==> src/rtl/uart_rx.sv <==
// 8N1 UART receiver with a one-deep valid/ready holding register.
// Flags framing errors (stop bit low) and overruns (byte lost while holding reg is full).
module uart_rx #(
  parameter int CLKS_PER_BIT = 104,
  parameter int SYNC_STAGES  = 2
) (
  input  logic       clk,
  input  logic       reset,
  input  logic       rx,
  output logic [7:0] data,
  output logic       valid,
  input  logic       ready,
  output logic       frame_err,
  output logic       overrun,
  output logic       busy
);

  localparam int CNT_W = $clog2(CLKS_PER_BIT);
  localparam logic [CNT_W-1:0] CNT_HALF = CNT_W'(CLKS_PER_BIT / 2 - 1);
  localparam logic [CNT_W-1:0] CNT_FULL = CNT_W'(CLKS_PER_BIT - 1);

  typedef enum logic [2:0] {
    S_IDLE,
    S_START,
    S_DATA,
    S_STOP,
    S_BREAK
  } state_t;

  state_t                 state;
  logic [CNT_W-1:0]       cnt;
  logic [2:0]             bitn;
  logic [7:0]             shreg;
  logic [SYNC_STAGES-1:0] sync_q;
  logic                   rx_s;

  // Preset to idle-high so reset release never looks like a start edge.
  always_ff @(posedge clk or posedge reset) begin
    if (reset) sync_q <= '1;
    else       sync_q <= {sync_q[SYNC_STAGES-2:0], rx};
  end

  assign rx_s = sync_q[SYNC_STAGES-1];
  assign busy = (state != S_IDLE);

  always_ff @(posedge clk or posedge reset) begin
    if (reset) begin
      state     <= S_IDLE;
      cnt       <= '0;
      bitn      <= '0;
      shreg     <= '0;
      data      <= '0;
      valid     <= 1'b0;
      frame_err <= 1'b0;
      overrun   <= 1'b0;
    end else begin
      frame_err <= 1'b0;
      overrun   <= 1'b0;
      if (valid && ready) valid <= 1'b0;

      case (state)
        S_IDLE: begin
          if (!rx_s) begin
            state <= S_START;
            cnt   <= '0;
          end
        end

        S_START: begin
          if (cnt == CNT_HALF) begin
            cnt   <= '0;
            bitn  <= '0;
            state <= rx_s ? S_IDLE : S_DATA;
          end else begin
            cnt <= cnt + 1'b1;
          end
        end

        S_DATA: begin
          if (cnt == CNT_FULL) begin
            cnt   <= '0;
            shreg <= {rx_s, shreg[7:1]};
            if (bitn == 3'd7) state <= S_STOP;
            else              bitn  <= bitn + 3'd1;
          end else begin
            cnt <= cnt + 1'b1;
          end
        end

        // Sampled at mid-stop so IDLE is back in time for a back-to-back start edge.
        S_STOP: begin
          if (cnt == CNT_FULL) begin
            cnt <= '0;
            if (rx_s) begin
              state <= S_IDLE;
              if (!valid || ready) begin
                data  <= shreg;
                valid <= 1'b1;
              end else begin
                overrun <= 1'b1;
              end
            end else begin
              frame_err <= 1'b1;
              state     <= S_BREAK;
            end
          end else begin
            cnt <= cnt + 1'b1;
          end
        end

        S_BREAK: begin
          if (rx_s) state <= S_IDLE;
        end

        default: state <= S_IDLE;
      endcase
    end
  end

endmodule

==> config.mk <==
export PLATFORM = asap7
export DESIGN_NAME = uart_rx
export DESIGN_NICKNAME = d
export VERILOG_FILES = /design/src/rtl/uart_rx.sv
export SDC_FILE = /design/constraint.sdc
export NUM_CORES = 1
export LEC_CHECK = 0
export BUFFER_PORTS_ARGS = -buffer_cell BUFx2_ASAP7_75t_R
export CORE_ASPECT_RATIO = 0.6
export CORE_MARGIN = 0.5
export CORE_UTILIZATION = 63
export CORNER = TC
export DETAILED_ROUTE_END_ITERATION = 12
export PLACE_DENSITY = 0.95
export SLEW_MARGIN = 20
export SYNTH_ARGS = -nofsm -noshare
export SYNTH_HDL_FRONTEND = slang
export SYNTH_SLANG_ARGS = --single-unit
==> constraint.sdc <==
# times in ps, capacitances in fF
create_clock -name clk -period 890 [get_ports clk]
set_input_delay 178 -clock clk [delete_from_list [all_inputs] [get_ports clk]]
set_output_delay 178 -clock clk [all_outputs]
set_load 1 [all_outputs]
After elaboration in Yosys (flattened, before gate mapping) --
Cells that the tools add are included.
Storage, ports and cells: register bits after elaboration 34, word-level logic and storage cells 67
Operators by class: add/subtract/negate cells 2, equality and inequality tests 14, muxes and demuxes 29, reduce and logical (&&, ||, !) cells 13
Operators with widths (count):
- 3-bit two-way mux | 10
- 7-bit two-way mux | 3
- 7-bit case mux with 3 select lines | 1
- 3-bit case mux with 5 select lines | 1
- 2-bit != test, second input constant | 7
- 1-bit two-way mux | 12
- 4-bit AND reduction | 2
- 7-bit by 1-bit adder with 7-bit output, second input constant | 1
- 7-bit by 6-bit equality test with 1-bit output, second input constant | 1
- 7-bit equality test, second input constant | 1
- 3-bit by 2-bit equality test with 1-bit output, second input constant | 2
- 3-bit equality test, second input constant | 2
- 3-bit case mux with 2 select lines | 1
- 6-bit AND reduction | 1
- 3-bit nonzero test | 2
- 2-bit AND reduction | 2
- 3-bit by 1-bit adder with 3-bit output, second input constant | 1
- 3-bit by 1-bit equality test with 1-bit output, second input constant | 1
- 3-bit zero test | 1
- 2-bit two-way mux | 1
- 2-bit nonzero test | 1
- 2-bit OR reduction | 1
- 1-bit logical AND | 1
- 1-bit zero test | 1
- 1-bit logical OR | 1

Longest topological paths before layout --
Gate-level depths: netlist of the first run.
depth after elaboration 6, gate-level depth with buffers 7, mapped depth without buffers 5

Least setup slack after synthesis of the first run --
Ideal clock, no wire load.
path kind input-to-reg, start in ready, end reg data[0], library setup time 28.6 ps, arrival 279.0 ps, required time 861.4 ps, slack 582.4 ps, cell stages on the path 4, path buffers 0, cells stage by stage NOR2x1 OR4x2 AND2x2 AOI21x1
Between the ends: cells in the longest elaborated chain, start to end 2
Ends and longest elaborated chain:
- start, declared | line 12 | input logic ready,
- 1-bit logical OR | line 96 | if (!valid || ready) begin
- 4-bit AND reduction (no line)
- end signal, assigned | line 97 | data <= shreg;
- end, declared | line 10 | output logic [7:0] data,
Every way passes these cells. A chain may end at the register's enable or synchronous reset.

Final worst setup path of the first run --
start reg state[0], end out busy
Between the ends: cells in the longest elaborated chain, start to end 1
Ends and longest elaborated chain:
- start, declared | line 30 | state_t state;
- start signal, assigned | line 73 | state <= rx_s ? S_IDLE : S_DATA;
- 3-bit nonzero test | line 44 | assign busy = (state != S_IDLE);
- end, declared | line 15 | output logic busy
Every way passes these cells.

==> reports/metrics.cfg, run 1 <==
[status]
status = finished, final reports clean

[global_route]
track_usage_pct = 10.6
grt_pass1_wl_um = 685
grt_max_degree = 35
overflow = 0
grt_pass1_vias = 1486

[clock_tree]
cts_resized = 0
clock-sinks = 34
clock_latency_ps = 52
cts_htree_levels = 2
cts_buffers = 5
clk_path_buf_depth = 2
root_buffer = BUFx2
postCtsSetupBuffers = 0
cts_tree = built
postCtsHoldBufs = 0
clk_pin_slew_ps = 30

[floorplanning]
io_pins = 16
coreArea_sq_um = 36.7
rows = 17
design.die.area_sq_um = 52.9
start_util_pct = 67.1
dieHeight_um = 5.84
die_x_um = 9.07

[cells_and_area]
drive_gt1_share_pct = 26.3
areaGrowthSynthToFinish_pct = 16.5
utilization_pct = 78.1
nNetsFinal = 220
antenna_cells = 0
final_cell_mix = DFFASRHQNx1, TIEHIx1, INVx1
n_fill_cell = 162
fin_cells = 251

[placed_design]
place_congestion = 0.539
io_buffers = 15
place_inst = 243
hpwlAfterDp_um = 308

[logic_synthesis]
ys_ff_latch = 34
synth.distinct_cells = 28
synth_warnings = 1
syn_area_per_cell_sq_um = 0.150
syn_inst = 164
yosysSeqAreaShare_pct = 52.4
synth_area_sq_um = 24.6

[power_and_ir_drop]
p_leak_nw = 23.1
powerDensity_nw_per_um2 = 2170
peakVddDrop_mv = 0.579

[job]
maxCapViolCount = 0

[route]
routedWlPerCell_um = 1.63
firstDrtPassIters = 4
drt_iter0_markers = 34
vias = 1661
ant_nets = 0
avgViaCountPerCell = 6.62
wl_um = 408
drc = 0

[setup_path]
critPathRequiredTime_ps = 712
path_max_fanout = 6
critical_path_arrival_ps = 207
reg2regPathDepth = 5
path_class = flop to primary output
crit_path_end_kind = primary output
worst_setup_path_start_kind = flop

[timing]
fin_crit_sh_pct = 43.2
finalClockSkew_ps = 5.05
fmax_mhz = 2600
setup_viol = 0
hold_violations = 0
rsz0062_at_grt = false
tightest_slew_ps = 108
maxSlewHeadroom_pct = 66.2
post-route-min-period_ps = 385
fin_setup_tns_ps = 0
drv_slew = 0

[min_path]
hold_path.class = flop to flop
worstHoldPathCells = 1

[metrics by stage]
step	area (sq um)	hold WS [ps]	power (mW)	setup WS, ps
4_1_cts	28.6	48.3	0.0624	505
5_1_grt	28.6	49.7	0.0639	498
3_3_place_gp	27.8	47.4	0.0332	554
3_5_place_dp	27.8	49.6	0.0333	552
6_report	28.6	47.9	0.0623	505
2_1_floorplan	26.0	46.6	0.0327	579
[where the power goes]
part,switching (mW),internal (mW),leakage [nW]
combinational,0.00218,0.000416,16.5
sequential,0.000187,0.0295,5.60
clock,0.0148,0.0152,0.955
[cells in the mapped netlist, drive strengths merged]
cell type | number | area [sq um]
AOI221 | 1 | 0.204
OR2 | 4 | 0.350
TIEHI | 1 | 0.0437
OAI21 | 4 | 0.467
AND4 | 3 | 0.306
AOI22 | 1 | 0.146
AND3 | 9 | 0.787
OR3 | 9 | 0.802
XOR2 | 2 | 0.321
INV | 24 | 1.05
DFFASRHQN | 34 | 12.9
BUF | 4 | 0.379
AO221 | 1 | 0.146
NAND2 | 7 | 0.612
AND2 | 20 | 1.75
OR5 | 3 | 0.350
OA21 | 2 | 0.204
OR4 | 1 | 0.117
AOI21 | 17 | 1.98
OA211 | 1 | 0.117
NOR2 | 4 | 0.350
AOI211 | 1 | 0.175
XNOR2 | 1 | 0.160
AO21 | 10 | 0.889
[kinds of logic after synthesis]
family	Yosys count	share of synthesized area, %
other cells	1	0.178
simple gates	60	22.1
buf+inv	28	5.81
compound gates	38	17.6
xor+xnor	3	1.96
flops	34	52.4
[critical path, cell delays in order, from the launching register on]
cell and delay [ps]:
DFFASRHQNx1 81, AND2x2 39, NAND2x1 12, BUFx2 23
[final timing paths]
| kind | from | end | slack [ps] |
|---|---|---|---|
| max in group asynchronous | reset | sync_q[0]$_DFF_PP1_ | 669 |
| worst min register to register | sync_q[0]$_DFF_PP1_ | sync_q[1]$_DFF_PP1_ | 48 |
| min in group asynchronous | reset | overrun$_DFF_PP0_ | 155 |
| worst min-delay path | sync_q[0]$_DFF_PP1_ | sync_q[1]$_DFF_PP1_ | 48 |
| worst max register to register | cnt[0]$_DFFE_PP0P_ | bitn[1]$_DFFE_PP0P_ | 544 |
| worst max-delay path | state[0]$_DFFE_PP0P_ | busy | 505 |
[routing by layer]
metal	vias to the layer above	global-route usage [%]	wire (um)
M6	0	0	0
M3	122	20.1	206
M5	0	2.69	6
M2	915	26.7	144
M1	612	-	-
M7	-	0	0
M4	12	3.29	50
[final cells by class]
type / instances / area, sq um / area share (%)
clock buffer: 8 / 0.816 / 2.85
inverter: 24 / 1.05 / 3.66
multi-input combinational: 101 / 10.2 / 35.7
sequential: 34 / 12.9 / 45.0
tap: 34 / 0.991 / 3.46
tie: 34 / 1.49 / 5.19
timing repair buffer: 16 / 1.18 / 4.12
[state kept, by name (all words and copies together) (netlist names)]
register and flops:
bitn 3, cnt 7, data 8, frame_err 1
overrun 1, shreg 8, state 3, sync_q 2
valid 1
Power figures use the tool's default switching activity.
==> run 2: changes to the inputs <==
CORE_UTILIZATION = 59   (was 63)
PLACE_DENSITY = 0.92   (was 0.95)
clock period = 360 ps   (was 890 ps; I/O delays follow)
==> run 2 against run 1 <==
Effect of this change:
- cell area increased by 0.51%
- die area increased by 5.8%
- combinational power rose to 2.5 times the previous value
- setup slack lost 480 ps
- global-route usage down 1.5 points
- sequential power rose by 150%
- count of clock-buffer cells in the layout unchanged
- clock skew is 0.96 ps higher
- register-to-register slack got worse by 520 ps
- worst hold slack worse by 33 ps
- largest cell class unchanged
- first-iteration DRC count rose by 26%
==> reports/metrics.cfg, run 2 (synthesis results as in run 1) <==
[setup_path]
worst_setup_path_start_kind = flop
cp_cell_sequence = OR3x1 > OR5x1 > AOI22x1 > AND4x1 > OR3x2
critPathRequiredTime_ps = 395
crit-reg2reg-launch = cnt[2]$_DFFE_PP0P_
reg2regPathDepth = 5
crit_path_end_kind = flop
path_max_fanout = 9
endpoint = bitn[1]$_DFFE_PP0P_
path_class = flop to flop
r2r-end = bitn[1]$_DFFE_PP0P_
cpMaxStageDelayCell = OR5x1
cp_slowest_stage_delay_ps = 80
critical_path_arrival_ps = 367
worstSetupStartpoint = cnt[2]$_DFFE_PP0P_
reg2reg_slack_ps = 27

[clock_tree]
postCtsSetupBuffers = 0
clk_pin_slew_ps = 31
clock_latency_ps = 53
postCtsHoldBufs = 0
clk_path_buf_depth = 2
cts_tree = built
clock-sinks = 34
cts_resized = 0
cts_buffers = 5
cts_htree_levels = 2
root_buffer = BUFx2

[power_and_ir_drop]
peakVddDrop_mv = 1.57
powerDensity_nw_per_um2 = 5360
p_leak_nw = 23.2

[route]
firstDrtPassIters = 3
vias = 1607
drt_iter0_markers = 43
wl_m4_um = 53
wl_um = 368
ant_nets = 0
drt-m2-wl_um = 151
drc = 0
avgViaCountPerCell = 6.33
route.m3.wl_um = 156
routedWlPerCell_um = 1.45

[cells_and_area]
antenna_cells = 0
largestRegisters = data x8, shreg x8, cnt x7
drive_gt1_share_pct = 26.6
n_fill_cell = 200
final_cell_mix = DFFASRHQNx1, TIEHIx1, INVx1
nNetsFinal = 221
utilization_pct = 71.7
areaGrowthSynthToFinish_pct = 17.1

[timing]
maxSlewHeadroom_pct = 54.7
post-route-min-period_ps = 333
drv_slew = 0
fmax_mhz = 3010
tightest_slew_ps = 145
fin_setup_tns_ps = 0
holdWs_ps = 14.7
fin_crit_sh_pct = 92.4
finalClockSkew_ps = 6.02
hold_violations = 0
rsz0062_at_grt = false
setup_viol = 0

[global_route]
grt_pass1_vias = 1383
overflow = 0
grt_pass1_wl_um = 618
track_usage_pct = 9.03
grt_max_degree = 18

[floorplanning]
start_util_pct = 61.3
dieHeight_um = 6.00
design.die.area_sq_um = 56.0
coreArea_sq_um = 40.2
die_x_um = 9.34
io_pins = 16
rows = 18

[placed_design]
io_buffers = 15
hpwlAfterDp_um = 287
place_congestion = 0.529

[status]
status = finished, final reports clean

[job]
maxCapViolCount = 0

[min_path]
hold_path.class = input pin to flop

-- run 2: cell count changes in the layout (fill, tap and decap cells not counted), sizes merged --
cell / delta
BUF: +1
-- run 2: report_power, final --
part,leakage [nW],switching (mW),internal (mW)
Combinational,16.6,0.00532,0.00124
Sequential,5.60,0.000447,0.0730
Clock,0.955,0.0366,0.0376
Total,23.2,0.0424,0.112
-- run 2: layout make-up --
class | count | area (sq um) | share of cell area [%]
Tie cell | 34 | 1.49 | 5.16
Clock buffer | 8 | 0.816 | 2.84
Tap cell | 36 | 1.05 | 3.65
Sequential cell | 34 | 12.9 | 44.8
Inverter | 24 | 1.05 | 3.65
Multi-Input combinational cell | 101 | 10.2 | 35.5
Timing Repair Buffer | 17 | 1.27 | 4.41
-- run 2: worst min-delay path by stage --
stage	start	endpoint	cells after the start
floorplan	sync_q[0]$_DFF_PP1_	sync_q[1]$_DFF_PP1_	1
global placement	sync_q[0]$_DFF_PP1_	sync_q[1]$_DFF_PP1_	1
detailed placement	sync_q[0]$_DFF_PP1_	sync_q[1]$_DFF_PP1_	1
CTS	rx	sync_q[0]$_DFF_PP1_	1
global route	rx	sync_q[0]$_DFF_PP1_	1
finish	rx	sync_q[0]$_DFF_PP1_	1
-- run 2: critical path, delay by kind of cell, from the launching register on --
kind | cells | cell delay (ps)
DFF | 1 | 74
and+or+nand+nor | 4 | 178
AOI/OAI and AO/OA | 1 | 60
-- run 2: metrics by stage --
| stage | worst slack [ps] | cell area, sq um | total power [mW] | cells |
|---|---|---|---|---|
| 5_1_grt | 22.2 | 28.8 | 0.159 | 254 |
| 6_report | 27.3 | 28.8 | 0.154 | 254 |
| 3_5_place_dp | 34.2 | 28.0 | 0.0825 | 246 |
| 3_3_place_gp | 37.4 | 28.0 | 0.0824 | 246 |
| 2_1_floorplan | 58.6 | 26.0 | 0.0808 | 197 |
| 4_1_cts | 30.8 | 28.8 | 0.154 | 254 |
-- run 2: layer usage --
layer  GRT usage, %  up-vias  part of all wire (%)
M2             24.0      873                    41
M5             2.28        0                   1.6
M6                0        0                     0
M1                -      614                     -
M7                0        -                     0
M4             4.32       11                    14
M3             14.7      109                    42
==> run 3: changes to the inputs <==
CORE_UTILIZATION = 45   (was 59)
PLACE_DENSITY = 0.76   (was 0.92)
==> run 3 against run 2 <==
Effect of this change:
- cell area rose by 0.20%
- core utilization fell by 18 points
- highest routed layer unchanged
- largest power group is now sequential cells
- maximum frequency increased by 2.3%
- sequential cell count is the same
- sequential share of layout area fell by 0.090 points
- combinational power is 1% higher
- count of clock-buffer cells in the layout down 3
- wire length grew 7.6%
==> reports/metrics.cfg, run 3 (synthesis results as in run 1) <==
[cells_and_area]
largestRegisters = data x8, shreg x8, cnt x7
final_area_sq_um = 28.9
nNetsFinal = 222
final_cell_mix = DFFASRHQNx1, TIEHIx1, INVx1
n_fill_cell = 264
drive_gt1_share_pct = 26.9
antenna_cells = 0
areaGrowthSynthToFinish_pct = 17.3

[global_route]
grt_pass1_wl_um = 662
overflow = 0
grt_pass1_vias = 1467
grt_max_degree = 21
track_usage_pct = 7.68

[timing]
finalClockSkew_ps = 5.58
tightest_slew_ps = 169
setup_viol = 0
rsz0062_at_grt = false
drv_slew = 0
post-route-min-period_ps = 325
fmax_mhz = 3070
maxSlewHeadroom_pct = 47.1
hold_violations = 0
fin_crit_sh_pct = 90.4
fin_setup_tns_ps = 0

[setup_path]
critPathRequiredTime_ps = 407
path_class = flop to flop
crit_path_end_kind = flop
critical_path_arrival_ps = 372
worstSetupStartpoint = cnt[0]$_DFFE_PP0P_
path_max_fanout = 8
crit-reg2reg-launch = cnt[0]$_DFFE_PP0P_
worst_setup_path_start_kind = flop

[power_and_ir_drop]
p_int_mw = 0.0921
pwr-share-clk_pct = 42.6
p_seq_share_pct = 52.6
peakVddDrop_mv = 1.76
power.switching_mw = 0.0474
powerDensity_nw_per_um2 = 4830
p_leak_nw = 23.1
swShare_pct = 34.0
combPwrFrac_pct = 4.8

[clock_tree]
cts_buffers = 5
root_buffer = BUFx2
clock_latency_ps = 54
clk_path_buf_depth = 2
clk_pin_slew_ps = 34
cts_resized = 0
clock-sinks = 34
postCtsSetupBuffers = 0
postCtsHoldBufs = 0
cts_htree_levels = 2
cts_tree = built

[job]
maxCapViolCount = 0

[placed_design]
io_buffers = 15
place_congestion = 0.543
dpl_cell_area_sq_um = 28.2
hpwlAfterDp_um = 304

[route]
wl_m4_um = 42
drt-m2-wl_um = 175
firstDrtPassIters = 4
wl_um = 396
drt_iter0_markers = 54
routedWlPerCell_um = 1.52
route.m3.wl_um = 170
ant_nets = 0
avgViaCountPerCell = 6.17
vias = 1610
drc = 0

[floorplanning]
dieHeight_um = 6.73
rows = 21
coreArea_sq_um = 53.9
design.die.area_sq_um = 70.9
start_util_pct = 45.6
io_pins = 16
die_x_um = 10.5

[min_path]
min_from = rx
hold_path.class = input pin to flop

[status]
status = finished, final reports clean

run 3: worst paths after layout:
check	cells past startpoint	endpoint	slack (ps)
worst max register to register	6	data[2]$_DFFE_PP0P_	35
worst min register to register	1	sync_q[1]$_DFF_PP1_	45
min in group asynchronous	2	valid$_DFF_PP0_	52
worst min-delay path	1	sync_q[0]$_DFF_PP1_	13
worst max-delay path	6	data[2]$_DFFE_PP0P_	35
max in group asynchronous	3	bitn[1]$_DFFE_PP0P_	217
run 3: power groups by stage:
stage / sequential (mW) / clock [mW] / combinational [mW]
6_report: 0.0734 / 0.0595 / 0.00665
3_5_place_dp: 0.0761 / 0 / 0.00653
5_1_grt: 0.0733 / 0.0633 / 0.00716
2_1_floorplan: 0.0760 / 0 / 0.00481
4_1_cts: 0.0734 / 0.0604 / 0.00654
3_3_place_gp: 0.0761 / 0 / 0.00649
run 3: layout make-up:
| class | count | area, sq um | area share (%) |
|---|---|---|---|
| Clock buffer | 5 | 0.365 | 1.26 |
| Clock inverter | 3 | 0.248 | 0.859 |
| Inverter | 24 | 1.05 | 3.64 |
| Multi-Input combinational cell | 101 | 10.2 | 35.5 |
| Sequential cell | 34 | 12.9 | 44.7 |
| Tap cell | 42 | 1.22 | 4.24 |
| Tie cell | 34 | 1.49 | 5.15 |
| Timing Repair Buffer | 18 | 1.36 | 4.70 |
run 3: per-stage QoR:
step | setup slack [ps] | utilization, % | hold WS (ps) | instances | total power, mW
floorplan | 58.6 | - | 46.6 | 197 | 0.0808
global placement | 49.9 | 52.4 | 47.1 | 253 | 0.0825
detailed placement | 45.5 | 52.4 | 47.9 | 253 | 0.0826
CTS | 36.2 | 53.5 | 12.5 | 261 | 0.140
global route | 26.2 | 53.5 | 8.97 | 261 | 0.144
finish | 34.7 | 53.5 | 13.3 | 261 | 0.139
run 3: critical path: stages, from the launching register on:
cell and delay (ps):
DFFASRHQNx1 78, OR3x1 44, OR5x1 67, BUFx3 33, OR3x1 31, NOR2x1 45
AOI21x1 19
run 3: routing by layer:
metal / up-vias / track usage [%] / part of all wire, %
M5: 0 / 2.12 / 1.8
M1: 616 / - / -
M6: 0 / 0 / 0
M2: 871 / 20.0 / 44
M7: - / 0 / 0
M3: 108 / 13.3 / 43
M4: 15 / 2.71 / 11
